File: config.mk
export PLATFORM = asap7
export DESIGN_NAME = matrix_scan_ctrl
export DESIGN_NICKNAME = d
export VERILOG_FILES = /design/src/rtl/led_matrix_pkg.sv /design/src/rtl/matrix_scan_ctrl_flex_counter.sv /design/src/rtl/matrix_scan_ctrl.sv
export SDC_FILE = /design/constraint.sdc
export NUM_CORES = 1
export LEC_CHECK = 0
export ABC_AREA = 1
export BUFFER_PORTS_ARGS = -buffer_cell BUFx2_ASAP7_75t_R
export CAP_MARGIN = 25
export CELL_PAD_IN_SITES_DETAIL_PLACEMENT = 0
export CELL_PAD_IN_SITES_GLOBAL_PLACEMENT = 1
export CORE_MARGIN = 0.75
export CORE_UTILIZATION = 28
export CORNER = WC
export CTS_CLUSTER_DIAMETER = 40
export CTS_CLUSTER_SIZE = 20
export DETAILED_ROUTE_END_ITERATION = 12
export PLACE_DENSITY_LB_ADDON = 0.1
export SYNTH_ARGS = -nofsm -noshare
export SYNTH_HDL_FRONTEND = slang
export SYNTH_SLANG_ARGS = --single-unit
File: constraint.sdc
# times in ps, capacitances in fF
create_clock -name clk -period 350 [get_ports clk]
set_input_delay 70 -clock clk [delete_from_list [all_inputs] [get_ports clk]]
set_output_delay 70 -clock clk [all_outputs]
set_load 5 [all_outputs]
File: src/rtl/led_matrix_pkg.sv
// -----------------------------------------------------------------------------
// led_matrix_pkg
// Shared types and helpers for the LED matrix panel datapath.
//   scan_state_t : states of the row-scan controller
//   cnt_width()  : width of a counter that must hold 0..n-1 (never below 1 bit)
// -----------------------------------------------------------------------------
package led_matrix_pkg;

    typedef enum logic [2:0] {
        ST_IDLE     = 3'd0,
        ST_FETCH    = 3'd1,
        ST_LOAD     = 3'd2,
        ST_SHIFT_LO = 3'd3,
        ST_SHIFT_HI = 3'd4,
        ST_LATCH    = 3'd5,
        ST_DISPLAY  = 3'd6
    } scan_state_t;

    localparam int DEFAULT_NUM_ROWS = 16;
    localparam int DEFAULT_ROW_BITS = $clog2(DEFAULT_NUM_ROWS);

    // A terminal count of 0 (n == 1) still needs one storage bit.
    function automatic int cnt_width(input int n);
        return (n <= 1) ? 1 : $clog2(n);
    endfunction

endpackage

File: src/rtl/matrix_scan_ctrl_flex_counter.sv
// -----------------------------------------------------------------------------
// flex_counter
// Up-counter with synchronous clear and programmable rollover value.
//   clk, rst       : system clock, synchronous active-high reset
//   clear          : force count to 0 (wins over count_enable)
//   count_enable   : advance by one; wraps to 0 after rollover_val
//   rollover_val   : terminal count
//   count_out      : current count
//   rollover_flag  : high while count_out == rollover_val
// -----------------------------------------------------------------------------
module flex_counter #(
    parameter int WIDTH = 4
) (
    input  logic             clk,
    input  logic             rst,
    input  logic             clear,
    input  logic             count_enable,
    input  logic [WIDTH-1:0] rollover_val,
    output logic [WIDTH-1:0] count_out,
    output logic             rollover_flag
);

    logic [WIDTH-1:0] count_q;
    logic [WIDTH-1:0] count_d;

    always_comb begin
        count_d = count_q;
        if (clear) begin
            count_d = '0;
        end else if (count_enable) begin
            if (count_q == rollover_val) begin
                count_d = '0;
            end else begin
                count_d = count_q + WIDTH'(1);
            end
        end
    end

    always_ff @(posedge clk) begin
        if (rst) begin
            count_q <= '0;
        end else begin
            count_q <= count_d;
        end
    end

    assign count_out     = count_q;
    assign rollover_flag = (count_q == rollover_val);

endmodule

File: src/rtl/matrix_scan_ctrl.sv
// -----------------------------------------------------------------------------
// matrix_scan_ctrl
// Row-scan controller for the LED matrix panel. Fetches one row from the frame
// buffer, loads it into the column shifter, clocks it out bit by bit on
// panel_clk, latches it and lights the row for OE_CYCLES cycles.
//   clk, rst          : system clock, synchronous active-high reset
//   enable            : run the scan (checked in IDLE and at end of DISPLAY)
//   mem_rd_en/addr    : frame-buffer read strobe and row address
//   mem_rdata         : row data, valid the cycle after mem_rd_en
//   sr_load_enable    : column shifter parallel load
//   sr_shift_enable   : column shifter shift strobe
//   sr_parallel_in    : column shifter parallel data (mem_rdata passthrough)
//   panel_clk/lat/oe_n: panel column clock, latch strobe, active-low enable
//   panel_row         : displayed row address (changes only while blanked)
//   frame_done        : one-cycle pulse at the end of the last row's DISPLAY
// -----------------------------------------------------------------------------
module matrix_scan_ctrl
    import led_matrix_pkg::*;
#(
    parameter int NUM_COLS  = 64,
    parameter int NUM_ROWS  = DEFAULT_NUM_ROWS,
    parameter int ROW_BITS  = $clog2(NUM_ROWS),
    parameter int CLK_DIV   = 2,
    parameter int OE_CYCLES = 256
) (
    input  logic                clk,
    input  logic                rst,
    input  logic                enable,
    output logic                mem_rd_en,
    output logic [ROW_BITS-1:0] mem_addr,
    input  logic [NUM_COLS-1:0] mem_rdata,
    output logic                sr_load_enable,
    output logic                sr_shift_enable,
    output logic [NUM_COLS-1:0] sr_parallel_in,
    output logic                panel_clk,
    output logic                panel_lat,
    output logic                panel_oe_n,
    output logic [ROW_BITS-1:0] panel_row,
    output logic                frame_done
);

    localparam int DIV_W = cnt_width(CLK_DIV);
    localparam int BIT_W = cnt_width(NUM_COLS);
    localparam int OE_W  = cnt_width(OE_CYCLES);

    localparam logic [DIV_W-1:0]    DIV_LAST = DIV_W'(CLK_DIV - 1);
    localparam logic [BIT_W-1:0]    BIT_LAST = BIT_W'(NUM_COLS - 1);
    localparam logic [OE_W-1:0]     OE_LAST  = OE_W'(OE_CYCLES - 1);
    localparam logic [ROW_BITS-1:0] ROW_LAST = ROW_BITS'(NUM_ROWS - 1);

    scan_state_t         state_q, state_d;
    logic [ROW_BITS-1:0] row_cnt_q, row_cnt_d;
    logic [ROW_BITS-1:0] panel_row_q, panel_row_d;

    logic [DIV_W-1:0] div_cnt;
    logic [BIT_W-1:0] bit_cnt;
    logic [OE_W-1:0]  oe_cnt;
    logic             div_last, bit_last, oe_last;

    logic in_shift, in_load, in_display;

    assign in_shift   = (state_q == ST_SHIFT_LO) || (state_q == ST_SHIFT_HI);
    assign in_load    = (state_q == ST_LOAD);
    assign in_display = (state_q == ST_DISPLAY);

    // div_cnt wraps naturally at each half-period, so it needs no clear
    // between SHIFT_LO and SHIFT_HI; LOAD gives every row a clean start.
    flex_counter #(.WIDTH(DIV_W)) u_div_cnt (
        .clk           (clk),
        .rst           (rst),
        .clear         (in_load),
        .count_enable  (in_shift),
        .rollover_val  (DIV_LAST),
        .count_out     (div_cnt),
        .rollover_flag (div_last)
    );

    flex_counter #(.WIDTH(BIT_W)) u_bit_cnt (
        .clk           (clk),
        .rst           (rst),
        .clear         (in_load),
        .count_enable  ((state_q == ST_SHIFT_HI) && div_last),
        .rollover_val  (BIT_LAST),
        .count_out     (bit_cnt),
        .rollover_flag (bit_last)
    );

    flex_counter #(.WIDTH(OE_W)) u_oe_cnt (
        .clk           (clk),
        .rst           (rst),
        .clear         (!in_display),
        .count_enable  (in_display),
        .rollover_val  (OE_LAST),
        .count_out     (oe_cnt),
        .rollover_flag (oe_last)
    );

    // Raw counts are only consumed through the rollover flags; keep them as
    // named nets for waveform debug.
    logic unused_cnt_bits;
    assign unused_cnt_bits = ^{div_cnt, bit_cnt, oe_cnt};

    always_comb begin
        state_d         = state_q;
        row_cnt_d       = row_cnt_q;
        panel_row_d     = panel_row_q;
        mem_rd_en       = 1'b0;
        sr_load_enable  = 1'b0;
        sr_shift_enable = 1'b0;
        panel_clk       = 1'b0;
        panel_lat       = 1'b0;
        panel_oe_n      = 1'b1;
        frame_done      = 1'b0;

        case (state_q)
            ST_IDLE: begin
                if (enable) begin
                    state_d = ST_FETCH;
                end
            end
            ST_FETCH: begin
                mem_rd_en = 1'b1;
                state_d   = ST_LOAD;
            end
            ST_LOAD: begin
                sr_load_enable = 1'b1;
                state_d        = ST_SHIFT_LO;
            end
            ST_SHIFT_LO: begin
                if (div_last) begin
                    state_d = ST_SHIFT_HI;
                end
            end
            ST_SHIFT_HI: begin
                panel_clk = 1'b1;
                // Shift only after the panel has seen the rising edge, so the
                // next bit settles during the following low half-period.
                if (div_last) begin
                    sr_shift_enable = 1'b1;
                    state_d         = bit_last ? ST_LATCH : ST_SHIFT_LO;
                end
            end
            ST_LATCH: begin
                panel_lat   = 1'b1;
                panel_row_d = row_cnt_q;
                state_d     = ST_DISPLAY;
            end
            ST_DISPLAY: begin
                panel_oe_n = 1'b0;
                if (oe_last) begin
                    frame_done = (row_cnt_q == ROW_LAST);
                    row_cnt_d  = (row_cnt_q == ROW_LAST) ? '0
                                                         : row_cnt_q + ROW_BITS'(1);
                    state_d    = enable ? ST_FETCH : ST_IDLE;
                end
            end
            default: begin
                state_d = ST_IDLE;
            end
        endcase
    end

    always_ff @(posedge clk) begin
        if (rst) begin
            state_q     <= ST_IDLE;
            row_cnt_q   <= '0;
            panel_row_q <= '0;
        end else begin
            state_q     <= state_d;
            row_cnt_q   <= row_cnt_d;
            panel_row_q <= panel_row_d;
        end
    end

    assign mem_addr       = row_cnt_q;
    assign sr_parallel_in = mem_rdata;
    assign panel_row      = panel_row_q;

endmodule
==> results of run 1 <==
==> cells in the final DEF, fill, tap and decap left out, types with 4 or more instances in the layout <==
master and n:
AND3x1 6, AOI21x1 12, BUFx2 41, BUFx3 17, BUFx6f 24, DFFHQNx1 26
INVx1 16, NAND2x1 12, NAND2x2 7, NAND3x1 7, NOR2x1 14, NOR3x1 4
OA21x2 12, OAI21x1 9, XOR2x2 5
==> registers in the layout, indices dropped and copies added (netlist names) <==
register,count
mem_addr,4
u_bit_cnt.count_out,6
panel_row,4
state_q,3
u_oe_cnt.count_out,8
u_div_cnt.count_out,1
==> kinds of logic after synthesis <==
kind of cell | synth area share [%]
buffers and inverters | 25.6
AND/OR/NAND/NOR | 26.7
AO/OA/AOI/OAI | 15.1
flip-flops | 28.4
XOR/XNOR | 4.21
==> through the flow <==
step / area (µm²) / setup TNS, ps / setup slack (ps)
2_1_floorplan: 27.0 / -174 / -29.6
3_3_place_gp: 27.7 / -111 / -14.5
3_5_place_dp: 27.7 / -122 / -16.3
4_1_cts: 31.2 / -1109 / -95.8
5_1_grt: 32.6 / -1535 / -111
6_report: 32.6 / -1151 / -92.3
==> timing repair <==
action | CTS | global route
pin swaps | 14 | 4
setup endpoints to repair | 24 | 37
hold buffers | 0 | 0
resized for setup | 53 | 30
setup buffers | 18 | 13
==> metal layers <==
layer | wire length [µm] | global-route usage [%]
M6 | 3 | 0.677
M4 | 35 | 1.61
M7 | 0 | 0
M3 | 216 | 8.98
M5 | 33 | 2.18
M2 | 202 | 10.8
==> cell usage after synthesis <==
cell type   n  area (µm²)
BUFx2      66        4.81
INVx8       3       0.437
AND2x2      3       0.262
AOI211x1    1       0.175
NOR3x1      6       0.962
NOR2x1     16        1.40
NAND2x2     3       0.437
NAND2x1    16        1.40
OR3x1       2       0.175
AND3x1      7       0.612
NAND3x1     8        1.28
INVx1      20       0.875
NOR2x2      1       0.146
BUFx6f      3       0.437
OR4x1       1       0.102
BUFx12f     1       0.262
DFFHQNx1   26        7.58
AND4x2      3       0.350
OAI21x1     9        1.05
OA21x2     12        1.22
XNOR2x2     2       0.321
XOR2x2      5       0.802
AOI21x1    12        1.40
AO21x1      2       0.175
==> worst paths after layout <==
kind,endpoint,from
worst max-delay path,frame_done,u_oe_cnt.count_out[6]
worst min-delay path,state_q[1],rst
worst min register to register,u_bit_cnt.count_out[3],u_bit_cnt.count_out[3]
worst max register to register,state_q[2],state_q[1]
==> layout make-up <==
cell class / count / area, µm²
Multi-Input combinational cell: 109 / 13.1
Clock buffer: 3 / 0.219
Timing Repair Buffer: 81 / 8.28
Sequential cell: 26 / 7.58
Fill cell: 460 / 59.3
Inverter: 23 / 1.39
Tap cell: 70 / 2.04
==> where the power goes <==
group          switching, W  internal (W)   total, W
clock             0.0000211    0.00000699  0.0000281
sequential       0.00000557     0.0000759  0.0000815
combinational     0.0000538     0.0000520   0.000106
==> worst reg2reg max path, stage by stage (launching register included) <==
cell and delay (ps):
DFFHQNx1 128, BUFx6f 48, BUFx6f 28, NAND3x2 21, BUFx3 33, BUFx6f 23, BUFx6f 22, NAND2x2 10
AOI21x1 34, NAND3x1 26, AOI21x1 20
==> impl_metrics.json, run 1 <==
{
  "outcome": "finished, violations left",
  "violations": "setup timing",
  "clock_latency_ps": 77,
  "hold_viol": 0,
  "r2r_cells": 10,
  "cts_buffers": 3,
  "drt-wirelength-per-cell_um": 1.57,
  "ys_seq_area_share_pct": 28.4,
  "setup_ws_ps": -92.3,
  "place_congestion": 0.563,
  "first_iter_violations": 6,
  "end_kind": "output pin",
  "min_path_cells": 3,
  "rsz0062_at_grt": "true",
  "p_per_area_mw_per_mm2": 6620,
  "p_leak_nw": 531,
  "fp.dieH_um": 11.3,
  "ys_ff_latch": 26,
  "cts_buffer_depth": 2,
  "required_ps": 280,
  "crit_path_max_fanout": 2,
  "initial_utilization_pct": 29.0,
  "hold_ws_ps": 37.9,
  "fin_crit_ps": 442,
  "track_usage_pct": 4.88,
  "crit_path_cell_trace": "NOR2x1 > AND2x2 > NAND2x2 > NOR2x2 > NAND2x2 > NOR3x2 > BUFx6f",
  "cts_tree": "built",
  "fp.dieW_um": 11.3,
  "coreArea_um2": 91.9,
  "cts_num_sinks": 26,
  "crit_path_start_kind": "flip-flop",
  "syn_inst": 228,
  "grt_overflow": 0,
  "dieArea_um2": 127,
  "layout-area-overhead-vs-synth_pct": 22.2,
  "drt-total-wl_um": 491,
  "cp.depth": 7,
  "vias_per_cell": 5.48,
  "irDropWorstVdd_mv": 2.34,
  "syn_nets": 295,
  "ys_types": 24,
  "path_common_cell": "NAND2x2",
  "io_buffers": 17,
  "drv_slew": 0,
  "cts_root_buf": "BUFx2",
  "finalPower_w": 0.000216,
  "num_antenna_cells": 0,
  "grt_max_degree": 14,
  "cp_top_family": "simple AND/OR/NAND/NOR gates",
  "worst_ep_arrival_time_ps": 372,
  "synth_warnings": 1,
  "min_path_type": "input port to flip-flop",
  "finalClockSkew_ps": 8.60,
  "rows": 35,
  "fin_nets": 311,
  "fin_util_pct": 35.5,
  "num_io_pins": 146,
  "setup_viol": 30,
  "fin_cells": 312,
  "dpl.hpwl_um": 368,
  "vias": 1709,
  "layout-drive-gt1-share_pct": 53.7,
  "relSlewSlack_pct": 69.5,
  "htreeDepth": 1,
  "worst_pin_slew_ps": 97.5,
  "timing.fmax_ghz": 2.26,
  "min_period_over_period_pct": 126,
  "clkSlewWorstSetupHoldPaths_ps": 71,
  "ant_nets": 0,
  "grt_pass1_wl_um": 771,
  "cpPeakStageDelay_ps": 97,
  "drv_cap": 0,
  "critical_path_class": "flip-flop to output pin",
  "netlist_area_um2": 26.7,
  "drc": 0,
  "regToRegSetupSlack_ps": -58,
  "drtPass1Iterations": 3,
  "slowest_stage": "DFFHQNx1",
  "postSynthAreaPerCell_um2": 0.117,
  "grt_pass1_vias": 1681,
  "dp.cells": 282,
  "cp_num_buf_inv": 1
}
Note: power is estimated with default switching activity, not from simulation.
==> run 2, diff against run 1 <==
- SKIP_LAST_GASP: not set -> 1
==> run 2 against run 1 <==
Compared with the run above:
- clock power about the same
- critical path depth unchanged
- non-clock buffer count stayed put
- sequential share of layout area up 0.10 points
- the run still ends with setup timing unresolved
==> impl_metrics.json, run 2 (synthesis gave the netlist of run 1 again) <==
{
  "outcome": "finished, violations left",
  "violations": "setup timing",
  "crit_path_start_kind": "flip-flop",
  "relSlewSlack_pct": 69.6,
  "min_path_type": "input port to flip-flop",
  "grt_max_degree": 14,
  "fin_nets": 311,
  "cpPeakStageDelay_ps": 98,
  "drv_slew": 0,
  "clkSlewWorstSetupHoldPaths_ps": 71,
  "fp.dieW_um": 11.3,
  "worst_pin_slew_ps": 97.4,
  "vias": 1714,
  "finalClockSkew_ps": 8.63,
  "cp_num_buf_inv": 1,
  "hold_viol": 0,
  "dpl.hpwl_um": 368,
  "fp.dieH_um": 11.3,
  "cts_buffers": 3,
  "fin_cells": 312,
  "crit_path_cell_trace": "NOR2x1 > AND2x2 > NAND2x2 > NOR2x2 > NAND2x2 > NOR3x2 > BUFx6f",
  "grt_overflow": 0,
  "dpl-instance-area_um2": 27.7,
  "io_buffers": 17,
  "vias_per_cell": 5.49,
  "timing.fmax_ghz": 2.26,
  "num_antenna_cells": 0,
  "p_clk_share_pct": 13.0,
  "seqPwrFrac_pct": 37.8,
  "layout-drive-gt1-share_pct": 53.3,
  "crit_path_max_fanout": 2,
  "pre_cts_slack_ps": -16.3,
  "p_per_area_mw_per_mm2": 6650,
  "cts_num_sinks": 26,
  "finalPower_w": 0.000216,
  "irDropWorstVdd_mv": 2.35,
  "fin_crit_ps": 442,
  "layout_commonest_cell": "BUFx2",
  "layout-area-overhead-vs-synth_pct": 21.6,
  "switching_share_pct": 37.3,
  "path_common_cell": "NAND2x2",
  "drc": 0,
  "initial_utilization_pct": 29.0,
  "p_int_w": 0.000135,
  "drt-wirelength-per-cell_um": 1.58,
  "end_kind": "output pin",
  "largest_register_ffs": 8,
  "cp_top_family": "simple AND/OR/NAND/NOR gates",
  "clock_latency_ps": 77,
  "tns_ps": -1156,
  "m3_usage_pct": 8.93,
  "critical_path_class": "flip-flop to output pin",
  "drv_cap": 0,
  "rsz0062_at_grt": "true",
  "use_m4_pct": 1.61,
  "ant_nets": 0,
  "drt-total-wl_um": 492,
  "worst_ep_arrival_time_ps": 372,
  "combPwrFrac_pct": 49.2,
  "first_iter_violations": 6,
  "place_congestion": 0.563,
  "track_usage_pct": 4.86,
  "coreArea_um2": 91.9,
  "final_cell_mix": "42 x BUFx2, 26 x DFFHQNx1, 22 x BUFx6f, 18 x BUFx3, 17 x INVx1",
  "setup_ws_ps": -92.4,
  "required_ps": 280,
  "min_period_over_period_pct": 126,
  "drtPass1Iterations": 3,
  "setup_viol": 30,
  "rows": 35,
  "cts_buffer_depth": 2,
  "slowest_stage": "DFFHQNx1",
  "p_sw_w": 0.0000804,
  "cts_tree": "built",
  "htreeDepth": 1,
  "use_m2_pct": 10.7,
  "stdcell_area_um2": 32.5,
  "p_leak_nw": 522,
  "num_io_pins": 146,
  "cts_root_buf": "BUFx2",
  "dp.cells": 282,
  "grt_pass1_wl_um": 766,
  "grt_pass1_vias": 1682,
  "dieArea_um2": 127,
  "top_usage_layer": "M2"
}
-- run 2: cell types whose count changed in the layout (fill, tap and decap cells not counted) --
cell	before	now
BUFx2	41	42
BUFx3	17	18
BUFx6f	24	22
INVx1	16	17
INVx2	3	2
-- run 2: worst reg2reg max path: cells and delay by family, from the launching register on --
kind / cells / stage delay, ps
buffers and inverters: 5 / 154
DFF: 1 / 128
and+or+nand+nor: 3 / 57
AOI/OAI and AO/OA: 2 / 55
-- run 2: repair_timing --
item                       CTS  global route
pin swaps                   13             6
hold buffers                 0             0
gates resized for setup     43            34
setup buffers               18            13
setup endpoints to repair   24            37
-- run 2: path summary, 6_finish.rpt --
check / from / end / slack, ps / cells past startpoint
max: u_oe_cnt.count_out[6] / frame_done / -92 / 7
min: rst / state_q[1] / 38 / 3
max reg2reg: state_q[1] / state_q[2] / -58 / 10
min reg2reg: u_bit_cnt.count_out[3] / u_bit_cnt.count_out[3] / 80 / 1
-- run 2: per-stage QoR --
step	hold slack [ps]	util, %
final	38.1	35.3
after detailed placement	81.0	30.2
after global routing	38.7	35.3
after CTS	40.0	33.6
after floorplan	77.1	-
after global placement	80.0	30.2
-- run 2: cell type report --
class,count,area (µm²)
fill,459,59.4
multi-input combinational,109,13.1
timing repair buffer,81,8.15
sequential,26,7.58
tap,70,2.04
inverter,23,1.37
clock buffer,3,0.219
-- run 2: routing by layer --
| layer | routed length (µm) | vias to the layer above |
|---|---|---|
| M5 | 33 | 24 |
| M1 | - | 684 |
| M2 | 202 | 846 |
| M7 | 0 | - |
| M3 | 216 | 75 |
| M6 | 3 | 0 |
| M4 | 37 | 85 |
-- run 2: power by group through the flow --
stage          combinational, W  sequential [W]   clock, W
2_1_floorplan         0.0000945       0.0000815          0
5_1_grt                0.000111       0.0000820  0.0000310
4_1_cts                0.000102       0.0000816  0.0000287
3_3_place_gp          0.0000769       0.0000844          0
6_report               0.000106       0.0000815  0.0000281
3_5_place_dp          0.0000766       0.0000844          0
